`config.mk`:
```
export PLATFORM = ihp-sg13g2
export DESIGN_NAME = rot_sincos_scheduler
export DESIGN_NICKNAME = d
export VERILOG_FILES = /design/src/rtl/rot_sincos_scheduler.sv
export SDC_FILE = /design/constraint.sdc
export NUM_CORES = 1
export LEC_CHECK = 0
export BUFFER_PORTS_ARGS = -buffer_cell sg13g2_buf_2
export CORE_UTILIZATION = 35
export DETAILED_ROUTE_END_ITERATION = 10
export MAX_ROUTING_LAYER = Metal4
export SYNTH_ARGS = -nofsm -noshare
export SYNTH_HDL_FRONTEND = slang
export SYNTH_SLANG_ARGS = --single-unit
```
`constraint.sdc`:
```
create_clock -name CLK -period 3 [get_ports CLK]
set_input_delay 0.9 -clock CLK [delete_from_list [all_inputs] [get_ports CLK]]
set_output_delay 0.9 -clock CLK [all_outputs]
set_load 0.1 [all_outputs]
```
`src/rtl/rot_sincos_scheduler.sv`:
```
// Shares one CORDIC sin/cos core across the X, Y and Z rotation axes: issues three
// angles back-to-back, collects the results in issue order and guards with a watchdog.
//
// state   | meaning
// --------+-----------------------------------------------------------
// S_IDLE  | waiting for start; results and err held
// S_ISSUE | driving X, Y, Z angles to the CORDIC on three cycles
// S_WAIT  | all angles issued, collecting remaining results
// S_DONE  | one-cycle done pulse, then back to S_IDLE
module rot_sincos_scheduler #(
   parameter int CORDIC_LAT = 20,
   parameter int TIMEOUT    = 64
) (
   input  logic        CLK,
   input  logic        rst,
   input  logic        start,
   input  logic [15:0] angle_x,
   input  logic [15:0] angle_y,
   input  logic [15:0] angle_z,
   output logic        cordic_valid,
   output logic [15:0] cordic_angle,
   input  logic        cordic_valid_out,
   input  logic [31:0] cordic_sincos,
   output logic [15:0] sin_x,
   output logic [15:0] cos_x,
   output logic [15:0] sin_y,
   output logic [15:0] cos_y,
   output logic [15:0] sin_z,
   output logic [15:0] cos_z,
   output logic        busy,
   output logic        done,
   output logic        err
);

   if (TIMEOUT < 8 || TIMEOUT > 255 || CORDIC_LAT < 1) begin : g_param_chk
      $error("rot_sincos_scheduler: TIMEOUT must be 8..255 and CORDIC_LAT at least 1");
   end

   localparam logic [7:0] WD_LAST = 8'(TIMEOUT - 1);

   typedef enum logic [1:0] {S_IDLE, S_ISSUE, S_WAIT, S_DONE} state_t;

   state_t      state_q, state_d;
   logic [1:0]  issue_cnt, issue_d;
   logic [1:0]  res_cnt, res_d;
   logic [7:0]  wd_cnt, wd_d;
   logic [15:0] ang_y_q, ang_z_q;
   logic [15:0] angle_d;
   logic        valid_d, err_d, cap, accept;

   // X goes out on the same edge that latches the request, so only Y and Z are held.
   always_comb begin
      state_d = state_q;
      issue_d = issue_cnt;
      res_d   = res_cnt;
      wd_d    = wd_cnt;
      err_d   = err;
      valid_d = 1'b0;
      angle_d = cordic_angle;
      accept  = 1'b0;
      cap     = ((state_q == S_ISSUE) || (state_q == S_WAIT)) && cordic_valid_out
                && (res_cnt != 2'd3);
      case (state_q)
         S_IDLE: begin
            if (start) begin
               accept  = 1'b1;
               state_d = S_ISSUE;
               issue_d = 2'd0;
               res_d   = 2'd0;
               wd_d    = 8'd0;
               err_d   = 1'b0;
               valid_d = 1'b1;
               angle_d = angle_x;
            end
         end
         S_ISSUE, S_WAIT: begin
            wd_d = wd_cnt + 8'd1;
            if (cap) res_d = res_cnt + 2'd1;
            if (state_q == S_ISSUE) begin
               if (issue_cnt == 2'd2) begin
                  state_d = S_WAIT;
               end else begin
                  issue_d = issue_cnt + 2'd1;
                  valid_d = 1'b1;
                  angle_d = (issue_cnt == 2'd0) ? ang_y_q : ang_z_q;
               end
            end
            // A completing capture wins over the watchdog in the same cycle.
            if (cap && (res_cnt == 2'd2)) begin
               state_d = S_DONE;
               valid_d = 1'b0;
            end else if (wd_cnt == WD_LAST) begin
               state_d = S_IDLE;
               err_d   = 1'b1;
               valid_d = 1'b0;
            end
         end
         S_DONE:  state_d = S_IDLE;
         default: state_d = S_IDLE;
      endcase
   end

   always_ff @(posedge CLK) begin
      if (!rst) begin
         state_q      <= S_IDLE;
         issue_cnt    <= 2'd0;
         res_cnt      <= 2'd0;
         wd_cnt       <= 8'd0;
         ang_y_q      <= 16'd0;
         ang_z_q      <= 16'd0;
         cordic_valid <= 1'b0;
         cordic_angle <= 16'd0;
         busy         <= 1'b0;
         done         <= 1'b0;
         err          <= 1'b0;
      end else begin
         state_q      <= state_d;
         issue_cnt    <= issue_d;
         res_cnt      <= res_d;
         wd_cnt       <= wd_d;
         cordic_valid <= valid_d;
         cordic_angle <= angle_d;
         busy         <= (state_d == S_ISSUE) || (state_d == S_WAIT);
         done         <= (state_d == S_DONE);
         err          <= err_d;
         if (accept) begin
            ang_y_q <= angle_y;
            ang_z_q <= angle_z;
         end
      end
   end

   always_ff @(posedge CLK) begin
      if (!rst) begin
         sin_x <= 16'd0;
         cos_x <= 16'd0;
         sin_y <= 16'd0;
         cos_y <= 16'd0;
         sin_z <= 16'd0;
         cos_z <= 16'd0;
      end else if (cap) begin
         case (res_cnt)
            2'd0:    {sin_x, cos_x} <= cordic_sincos;
            2'd1:    {sin_y, cos_y} <= cordic_sincos;
            default: {sin_z, cos_z} <= cordic_sincos;
         endcase
      end
   end

endmodule

```
==> impl_results.md, run 1 <==
- Crit Path Max Fanout: 8
- Largest net degree at the start of global routing: 17
- CP max stage delay: 0.41 ns
- Failing checks: max-fanout violations
- Routed wire per std cell: roughly 25 µm
- Tmin final: roughly 1.7 ns
- Clock Skews: 0.00514 ns
- Max Slew Vio Count: 0
- Setup-failing EPs final: 0
- XOR/XNOR Fraction of Synth Area: less than 1%
- Post-layout util: a little under half
- Layout Nets: roughly 1300
- DIE WIDTH: between 200 and 250 µm
- Distinct cell type count after synthesis: 26
- Clk Latency, worst-skew pair: 0.37 ns
- Total gr overflow: 0
- Final hold vios: 0
- Max Fclk: roughly 0.58 GHz
- N_diodes: 0
- Arr. time, crit path: 1.96 ns
- Max Cap Violations: 0
- Routed WL: slightly below 30 mm
- Setup TNS: 0 ns
- Worst-margin pin slew: between 0.4 and 0.5 ns
- Vias per cell: between 5 and 6
- H-tree depth: 5
- Max stage delay cell, worst path: nor2_1
- Buf/Inv on CP: 2
- CP Launch Type: primary input
- Post-cts hold buffer count: 0
- Pwr per Cell Area: 329 nW/µm²
- Initial antenna violation count: 0
- Setup crit end kind: register
- Hold_ws: around 0.28 ns
- Avg Cell Area, Syn: around 18 µm²
- Post-Synthesis Cells: about 750
- Post-cts sizing count: 0
- Leading area contributor after synthesis: dfrbpq_1
- Clock sink count: ~160
- DRC Markers: 0
- Worst Hold Class: register to register
- Compound-Gate Fraction of Synth Area: between 10% and 20%
- RSZ-0062 raised after global routing: false
- Layout area overhead: 34.6%
- Slew headroom: 81.3%
- Clock buffer depth: 3
- Period utilisation layout: between 50% and 60%
- Vias in the first global route: ~6600
- Family with the most delay on the worst path: simple AND/OR/NAND/NOR gates
- DIE HEIGHT: between 200 and 250 µm
- Pins over their fanout limit: 1
- Synth Register Bits: between 150 and 200
- Detail Route Antenna Nets: 0
- Fillers: between 2000 and 2500
- Row count: 51
- TritonCTS Buffers: between 40 and 50
- Pleak: about 1300 nW
- Well-tap cell count: 0
- First DRT Iteration DRCs: around 330
- Initial Util: a little over a third
- GRT Util Overall: about a tenth
- First-pass GRT wire length: roughly 45 mm
- Largest family of logic cells by synthesized area: simple AND/OR/NAND/NOR gates
- Maximum VDD drop: ~5.7 mV
- Placed Area: 16300 µm²
- Worst Path Required: approximately 3.2 ns
- CTS tree: built
- Design Area, Final: between 15000 and 20000 µm²
- Yosys Warn Count: 1
- DR vias: 6167
- Multiplexer share of the synthesized area: 4.53%
- DR pass1 iterations: 4
- Sequential area share after synthesis: around 60%
- I/O Pins: 200
- Number of post-CTS setup repair buffers: 0
- Status: finished with violations
- Die area: 52600 µm²
- Synth Cell Area: 13200 µm²
- CTS Root Buffer Type: buf_8
- Simple-Gate Fraction of Synth Area: 19.5%
- Core area: around 37000 µm²
- Crit Path Category: primary input to register
- # port buffers: slightly below 200
- Tot Pwr: between 0.005 and 0.006 W
- Post-detail-place hpwl: between 20 and 25 mm
- Share of layout cells above drive strength 1: 21.2%
- Clk pin slew, worst setup/hold paths: ~0.030 ns
- Synth area leaders: dfrbpq_1 (60%), nand2_1 (7.5%), nand3_1 (6.0%)
- RD Place Congestion: 0.714
- Synth top area share: roughly three fifths
- Critical path, cell by cell: buf_2 -> nand3_1 -> nor2_1 -> buf_1 -> nand2_1 -> a21oi_1
## state kept, by name (all words and copies together), names as in the netlist
register and count:
err 1, sin_x 16, cos_y 16, issue_cnt 2, ang_y_q 16, state_q 2
done 1, sin_y 16, ang_z_q 16, cos_z 16, wd_cnt 8, cordic_valid 1
cos_x 16, cordic_angle 16, res_cnt 2, busy 1, sin_z 16
## routing by layer
metal | up-vias | global-route usage (%) | wire (µm)
Metal1 | 3351 | - | -
Metal2 | 2745 | 17.9 | 15300
Metal3 | 71 | 12.4 | 13700
Metal4 | 0 | 0 | 646
Metal5 | - | - | 0
## power by group
group	switching, W	internal (W)
clock	0.000717	0.00158
combinational	0.000348	0.000144
sequential	0.0000304	0.00303
total	0.00109	0.00475
## cell families after synthesis
| logic type | after synthesis |
|---|---|
| XOR/XNOR | 3 |
| AO/OA/AOI/OAI | 150 |
| other | 1 |
| buffers and inverters | 86 |
| flip-flops | 162 |
| multiplexers | 33 |
| AND/OR/NAND/NOR | 314 |
## metrics by stage
stage          worst slack (ns)  cells
6_report                   1.27   1182
5_1_grt                    1.06   1182
4_1_cts                    1.22   1182
3_5_place_dp              0.839   1131
3_3_place_gp              0.914   1131
2_1_floorplan              1.36    910
## final timing paths
check	from	endpoint	slack, ns	depth (start not counted)
min reg2reg	cos_y[1]	cos_y[1]	0.28	2
max	cordic_valid_out	cos_z[9]	1.27	6
max reg2reg	state_q[0]	cos_x[2]	1.28	8
min	cos_y[1]	cos_y[1]	0.28	2
## area by class of cell
type,count,area [µm²],share of cell area (%)
Sequential cell,162,7940,44.6
Multi-Input combinational cell,500,4620,25.9
Timing Repair Buffer,284,2430,13.6
Clock buffer,49,1500,8.45
Tie cell,162,1180,6.61
Inverter,23,125,0.704
Clock inverter,2,10.9,0.0612
## worst register-to-register path: cells and delay by family, from the launching register on
kind,cells,stage delay [ns]
compound gates,1,0.05
xor+xnor,1,0.30
buf+inv,3,0.52
flops,1,0.24
simple gates,3,0.49
## layout by cell type (no fill, tap or decap), types with 2 or more instances in the layout
cell	instances
inv_1	25
nand2_1	136
mux2_1	33
nand2b_1	4
buf_2	202
and2_1	36
or2_1	5
nand3b_1	5
buf_16	16
buf_1	82
nand3_1	87
tiehi	162
dfrbpq_1	162
nor2b_1	3
nand4_1	2
a21oi_1	59
buf_8	33
nor2_1	30
xnor2_1	2
nor3_1	4
a22oi_1	17
o21ai_1	73
## synth_stat cells
cell type / instances
a21o_1: 1
a22oi_1: 17
mux2_1: 33
xor2_1: 1
a21oi_1: 59
nand2_1: 136
inv_1: 23
or3_1: 1
xnor2_1: 2
nand3_1: 87
buf_8: 1
buf_2: 10
and4_1: 1
nand4_1: 2
nor2b_1: 3
and2_1: 36
or2_1: 5
nand2b_1: 4
buf_1: 46
nand3b_1: 5
dfrbpq_1: 162
buf_4: 6
nor3_1: 4
o21ai_1: 73
nor2_1: 30
tiehi: 1
Note: power is estimated with default switching activity, not from simulation.
==> inputs of run 2 (changes only) <==
- clock period: 3 -> 1.7 ns (I/O delays scaled with it)
==> run 2 against run 1 <==
The flow still finishes with violations (max-fanout violations); register-to-register slack worse by 0.92 ns; sequential cell count unchanged; critical path depth up 2; cell area up 1.1%; combinational power up 81%; die area unchanged; sequential power up 76%; hold slack better by 0.0023 ns.
==> impl_results.md, run 2 (synthesized netlist as in run 1, its figures left out) <==
- WHS Path Cells: 2 (unchanged)
- Detail Route Antenna Nets: 0 (unchanged)
- Clock Skews: 0.00663 ns (+0.00149 ns)
- Initial antenna violation count: 0 (unchanged)
- Fillers: 2234 (+1.7%)
- Crit Path Category: register to register
- Post-detail-place hpwl: 24.4 mm (+2.0%)
- Worst Path Required: 1.95 ns (-1.28 ns)
- Placed Area: 16500 µm² (+1.2%)
- Register Area: 7940 µm² (unchanged)
- Row count: 51 (unchanged)
- Failing checks: max-fanout violations
- Most common cell after layout, fill and taps aside: buf_2
- First DRT Iteration DRCs: 264 (-20%)
- DIE HEIGHT: 229 µm (unchanged)
- Reg2Reg Depth: 8 (unchanged)
- Setup crit end kind: register
- CTS tree: built
- Internal power: 0.00840 W (+77%)
- Setup TNS: 0 ns (unchanged)
- Sw Ratio: 18.7% (-0.045 points)
- Pleak: 1310 nW (-1.3%)
- Final hold vios: 0 (unchanged)
- CP dominant cell by count: buf_1
- Worst-margin pin slew: 0.285 ns (-0.184 ns)
- R2R Setup Slk: 0.36 ns (-0.92 ns)
- Multi-input gate area: 4620 µm² (unchanged)
- Share of layout cells above drive strength 1: 22.2% (+0.92 points)
- Post-cts sizing count: 0 (unchanged)
- Routed wire per std cell: 25.1 µm (about the same)
- # port buffers: 199 (unchanged)
- Commonest cells after routing, fill and taps aside: buf_2 (207), dfrbpq_1 (162), tiehi (162)
- Slew headroom: 88.6% (+7.3 points)
- DIE WIDTH: 229 µm (unchanged)
- GRT Util Overall: 10.4% (+0.10 points)
- Pre-CTS setup slack: 0.205 ns (-0.634 ns)
- CP Launch Type: register
- Crit Path Max Fanout: 8 (unchanged)
- DR vias: 6210 (+0.70%)
- Vias per cell: 5.19 (-0.48%)
- Arr. time, crit path: 1.60 ns (-0.36 ns)
- Switching pwr: 0.00193 W (+76%)
- Well-tap cell count: 0 (unchanged)
- Max Cap Violations: 0 (unchanged)
- Max Fclk: approximately 0.74 GHz
- Largest net degree at the start of global routing: 17 (unchanged)
- Clk pwr share: 39.2% (about the same)
- DRC Markers: 0 (unchanged)
- Post-cts hold buffer count: 0 (unchanged)
- Period utilisation layout: between 70% and 80%
- Flop pwr share: 52.2% (about the same)
- Hold Startpoint: sin_x[2]
- Placed Cells incl. Taps: 1145 (+1.2%)
- Layout Nets: 1280 (+1.1%)
- WP depth: 8 (+2)
- Die area: 52600 µm² (unchanged)
- I/O Pins: 200 (unchanged)
- Tmin final: between 1 and 1.5 ns
- Pins over their fanout limit: 1 (unchanged)
- Family with the most delay on the worst path: buffers and inverters
- Design Area, Final: 18000 µm² (+1.1%)
- DR pass1 iterations: 4 (unchanged)
- Comb power frac: 8.6% (+0.2 points)
- Initial Util: 35.4% (unchanged)
- Maximum VDD drop: 7.48 mV (+30%)
- Setup-failing EPs final: 0 (unchanged)
- Worst Hold Class: register to register
- CP max stage delay: 0.21 ns (-0.20 ns)
- TritonCTS Buffers: 49 (unchanged)
- Clk Latency, worst-skew pair: 0.37 ns (about the same)
- R2R Path Start: state_q[1]
- N_diodes: 0 (unchanged)
- Number of post-CTS setup repair buffers: 0 (unchanged)
- Max Slew Vio Count: 0 (unchanged)
- Reg2reg end: cordic_angle[0]
- Post-route setup slack: 0.355 ns (-0.912 ns)
- Clk pin slew, worst setup/hold paths: 0.03 ns (about the same)
- Vias in the first global route: 6727 (+1.6%)
- Total gr overflow: 0 (unchanged)
- Max stage delay cell, worst path: buf_1
- Core area: 37400 µm² (unchanged)
- Layout area overhead: 36.2%
- Status: finished with violations
- CTS Root Buffer Type: buf_8
- Clock buffer depth: 3 (unchanged)
- Fin cells: 1196 (+1.2%)
- Buf/Inv on CP: 3 (+1)
- Pwr per Cell Area: 574 nW/µm² (+75%)
- RD Place Congestion: 0.712 (-0.29%)
- Routed WL: 30.0 mm (+1.2%)
- Hold endpoint: sin_x[2]
- Critical path, cell by cell: buf_1 -> nor2b_1 -> nor2_1 -> buf_1 -> buf_1 -> a21oi_1 -> a22oi_1 -> nor2_1
- Clock sink count: 162 (unchanged)
- RSZ-0062 raised after global routing: false
- First-pass GRT wire length: 45.5 mm (+1.3%)
- H-tree depth: 5 (unchanged)
[run 2: cell types whose count changed in the layout (fill, tap and decap cells not counted), sizes merged]
cell  before  now
buf      333  347
[run 2: per-stage QoR]
step / hold slack (ns) / total power [W] / utilization [%]
2_1_floorplan: 0.276 / 0.00605 / -
3_3_place_gp: 0.276 / 0.00632 / 44.1
6_report: 0.285 / 0.0103 / 48.1
5_1_grt: 0.296 / 0.0107 / 48.1
3_5_place_dp: 0.281 / 0.00633 / 44.1
4_1_cts: 0.287 / 0.0104 / 48.1
[run 2: tightest hold or removal path: cells and delay by family (launching register included)]
family	cells	cell delay, ns
DFF	1	0.17
and+or+nand+nor	1	0.04
AOI/OAI and AO/OA	1	0.04
[run 2: area by class of cell]
cell class	instances	share of cell area, %
clock buffer	49	8.36
clock inverter	2	0.0605
inverter	23	0.696
multi-input combinational	500	25.6
sequential	162	44.1
tie	162	6.53
timing repair buffer	298	14.6
[run 2: power groups by stage]
stage,Sequential [W],Combinational [W],Clock [W]
6_report,0.00540,0.000888,0.00405
5_1_grt,0.00541,0.000960,0.00429
4_1_cts,0.00540,0.000886,0.00409
3_5_place_dp,0.00544,0.000884,0
3_3_place_gp,0.00544,0.000879,0
2_1_floorplan,0.00571,0.000343,0
[run 2: how the worst max path moves through the flow]
stage	start	to
2_1_floorplan	cordic_valid_out	state_q[1]
3_3_place_gp	cordic_valid_out	cos_x[5]
3_5_place_dp	cordic_valid_out	cos_y[13]
4_1_cts	cos_y[5]	cos_y[5]
5_1_grt	state_q[1]	cordic_angle[13]
6_report	state_q[1]	cordic_angle[0]
[run 2: per-layer routing]
layer	GRT usage, %	vias up	routed length (µm)
Metal4	0	0	216
Metal3	12.7	54	13900
Metal2	17.9	2774	15900
Metal5	-	-	0
Metal1	-	3382	-
==> inputs of run 3 (changes only) <==
- ABC_AREA: default -> 1
- clock period: 1.7 -> 1.1 ns (I/O delays scaled with it)
==> run 3 against run 2 <==
The run ends with max-fanout violations, negative setup slack unresolved; clock power is 55% higher; critical path depth is 2 higher; register-to-register slack worse by 0.37 ns; critical path type unchanged; first-iteration DRC count is 20% higher; routed wire length is 4.6% higher; sequential cell count stayed put; via count is 7.3% higher.
==> impl_results.md, run 3 <==
- Crit Path Category: register to register
- First-pass GRT wire length: 46.5 mm (+2.3%)
- Post-Synthesis Cells: 798 (+6.5%)
- Worst Path Required: 1.35 ns (-0.60 ns)
- DIE WIDTH: 230 µm (about the same)
- Critical path, cell by cell: nand2_2 -> inv_2 -> nor2_2 -> buf_1 -> nand3_1 -> buf_4 -> buf_16 -> buf_1 -> o21ai_1 -> a21oi_1
- Pwr per Cell Area: 817 nW/µm² (+42%)
- # port buffers: 199 (unchanged)
- Post-route setup slack: -0.0143 ns (-0.370 ns)
- Die area: 52700 µm² (+0.19%)
- DRC Markers: 0 (unchanged)
- Synth top cells by count: a21oi_1 (172), o21ai_1 (168), dfrbpq_1 (162)
- Setup-failing EPs final: 2 (+2)
- Hold Startpoint: angle_z[1]
- Initial Util: 35.4% (+0.078 points)
- Pleak: 1240 nW (-5.3%)
- DR pass1 iterations: 4 (unchanged)
- DR vias: 6663 (+7.3%)
- Period utilisation layout: 101% (+22 points)
- Well-tap cell count: 0 (unchanged)
- Vias per cell: 5.13 (-1.2%)
- Most common cell after layout, fill and taps aside: o21ai_1
- Metal4 wire length: 524 µm (+140%)
- Synth top area share: 59.9% (-0.13 points)
- CTS Root Buffer Type: buf_8
- Status: finished with violations
- CP Launch Type: register
- RSZ-0062 raised after global routing: true
- Max stage delay cell, worst path: dfrbpq_2
- Count leader, synth: a21oi_1
- Post-cts hold buffer count: 0 (unchanged)
- Post-detail-place hpwl: 23.7 mm (-2.6%)
- Max Fclk: 0.897 GHz (+21%)
- CTS tree: built
- I/O Pins: 200 (unchanged)
- Setup TNS: -0.0244 ns (-0.0244 ns)
- Slew headroom: 92.7% (+4.1 points)
- Share of layout cells above drive strength 1: 30.6% (+8.5 points)
- Hold endpoint: ang_z_q[1]
- Total gr overflow: 0 (unchanged)
- Metal2 wire length: 17.2 mm (+8.1%)
- Synth area leaders: dfrbpq_1 (60%), a21oi_1 (12%), o21ai_1 (12%)
- TritonCTS Buffers: 49 (unchanged)
- Reg2Reg Depth: 10 (+2)
- CP max stage delay: 0.20 ns (about the same)
- Final hold vios: 0 (unchanged)
- Max Slew Vio Count: 0 (unchanged)
- Leading area contributor after synthesis: dfrbpq_1
- Avg Cell Area, Syn: 16.6 µm² (-5.9%)
- Maximum VDD drop: 9.39 mV (+25%)
- Layout area overhead: 56.2%
- Detail Route Antenna Nets: 0 (unchanged)
- Clk Latency, worst-skew pair: 0.37 ns (about the same)
- Distinct cell type count after synthesis: 26 (unchanged)
- CP dominant cell by count: buf_1
- Pins over their fanout limit: 1 (unchanged)
- WHS Path Cells: 3 (+1)
- Arr. time, crit path: 1.36 ns (-0.24 ns)
- Tmin final: 1.11 ns (-0.230 ns)
- Routed WL: 31.4 mm (+4.6%)
- Row count: 51 (unchanged)
- Synth Cell Area: 13200 µm² (+0.22%)
- DIE HEIGHT: 230 µm (about the same)
- R2R Path Start: state_q[1]
- Max Cap Violations: 0 (unchanged)
- Clock sink count: 162 (unchanged)
- Sequential area share after synthesis: 59.9% (-0.13 points)
- Metal3 wire len: 13.7 mm (-1.4%)
- Setup crit end kind: register
- Main synth FF type: dfrbpq_1
- Yosys Warn Count: 1 (unchanged)
- H-tree depth: 5 (unchanged)
- Layout Nets: 1383 (+8.0%)
- Clk pin slew, worst setup/hold paths: 0.03 ns (about the same)
- Worst Hold Class: primary input to register
- Largest net degree at the start of global routing: 17 (unchanged)
- Routed wire per std cell: 24.2 µm (-3.7%)
- Reg2reg end: cos_y[9]
- RD Place Congestion: 0.666 (-6.3%)
- Crit Path Max Fanout: 8 (unchanged)
- R2R Setup Slk: -0.01 ns (-0.37 ns)
- Commonest cells after routing, fill and taps aside: o21ai_1 (168), a21oi_1 (167), buf_8 (166)
- First DRT Iteration DRCs: 317 (+20%)
- Worst-margin pin slew: 0.182 ns (-0.103 ns)
- Post-layout util: 55.4% (+7.2 points)
- GRT Util Overall: 10.4% (+0.050 points)
- Vias in the first global route: 6917 (+2.8%)
- Clock buffer depth: 3 (unchanged)
- N_diodes: 0 (unchanged)
- Synth Register Bits: 162 (unchanged)
- Core area: 37400 µm² (unchanged)
- Clock Skews: 0.0113 ns (+0.00463 ns)
- Initial antenna violation count: 0 (unchanged)
- Failing checks: max-fanout violations, negative setup slack
[run 3: cell count changes after synthesis, sizes merged, moves of 5 or more]
cell / delta
nor2: -14
inv: +122
nand2: -90
a21oi: +113
nand3: -81
buf: -5
and2: -35
mux2: -33
a22oi: -16
nand3b: -5
nand2b: +7
o21ai: +95
[run 3: cell type report]
type                            count  area [µm²]
Timing Repair Buffer              347        5250
Sequential cell                   162        8020
Multi-Input combinational cell    432        3930
Clock inverter                      2        10.9
Tie cell                          162        1180
Fill cell                        1991       16700
Clock buffer                       49        1500
Inverter                          145         809
[run 3: worst max-delay path: cells and delay by family, from the launching register on]
family,cells,cell delay (ns)
AO/OA/AOI/OAI,2,0.17
buffers and inverters,5,0.40
flip-flops,1,0.20
AND/OR/NAND/NOR,3,0.21
[run 3: timing repair]
item / CTS / global route
resized for setup: 158 / 154
endpoints found under the setup margin: 151 / 195
setup buffers: 3 / 18
pin swaps: 3 / 22
[run 3: through the flow]
| step | setup slack [ns] | total power [W] | area (µm²) | cells | hold WS [ns] |
|---|---|---|---|---|---|
| global route | -0.0761 | 0.0174 | 20700 | 1299 | 0.112 |
| CTS | 0.0000617 | 0.0168 | 19600 | 1281 | 0.104 |
| finish | -0.0143 | 0.0169 | 20700 | 1299 | 0.125 |
| detailed placement | -0.0603 | 0.0104 | 17000 | 1227 | 0.277 |
| global placement | -0.0529 | 0.0103 | 17000 | 1227 | 0.273 |
| floorplan | 0.0869 | 0.00975 | 14400 | 959 | 0.270 |
[run 3: where the power goes]
| part | switching (W) | internal, W |
|---|---|---|
| clock | 0.00196 | 0.00432 |
| sequential | 0.000143 | 0.00839 |
| combinational | 0.00132 | 0.000788 |
| total | 0.00342 | 0.0135 |
[run 3: cells by family after synthesis]
logic type,count (synthesis),share of synthesized area (%)
flops,162,59.9
simple gates,89,5.70
buf+inv,203,10.8
other cells,1,0.0548
compound gates,343,23.6
[run 3: worst max path at each step]
stage               depth (start not counted)        from                to
finish                                     10  state_q[1]          cos_y[9]
global route                               10  state_q[1]          cos_y[9]
CTS                                         1   cos_y[11]         cos_y[11]
detailed placement                          7       start        ang_z_q[8]
global placement                            7       start        ang_z_q[8]
floorplan                                  10       start  cordic_angle[10]
[run 3: per-layer routing]
metal   part of all wire [%]  GRT usage [%]  vias to the layer above
Metal2                    55           18.7                     2965
Metal3                    44           12.2                      100
Metal1                     -              -                     3598
Metal4                   1.7        0.00828                        0
Metal5                     0              -                        -
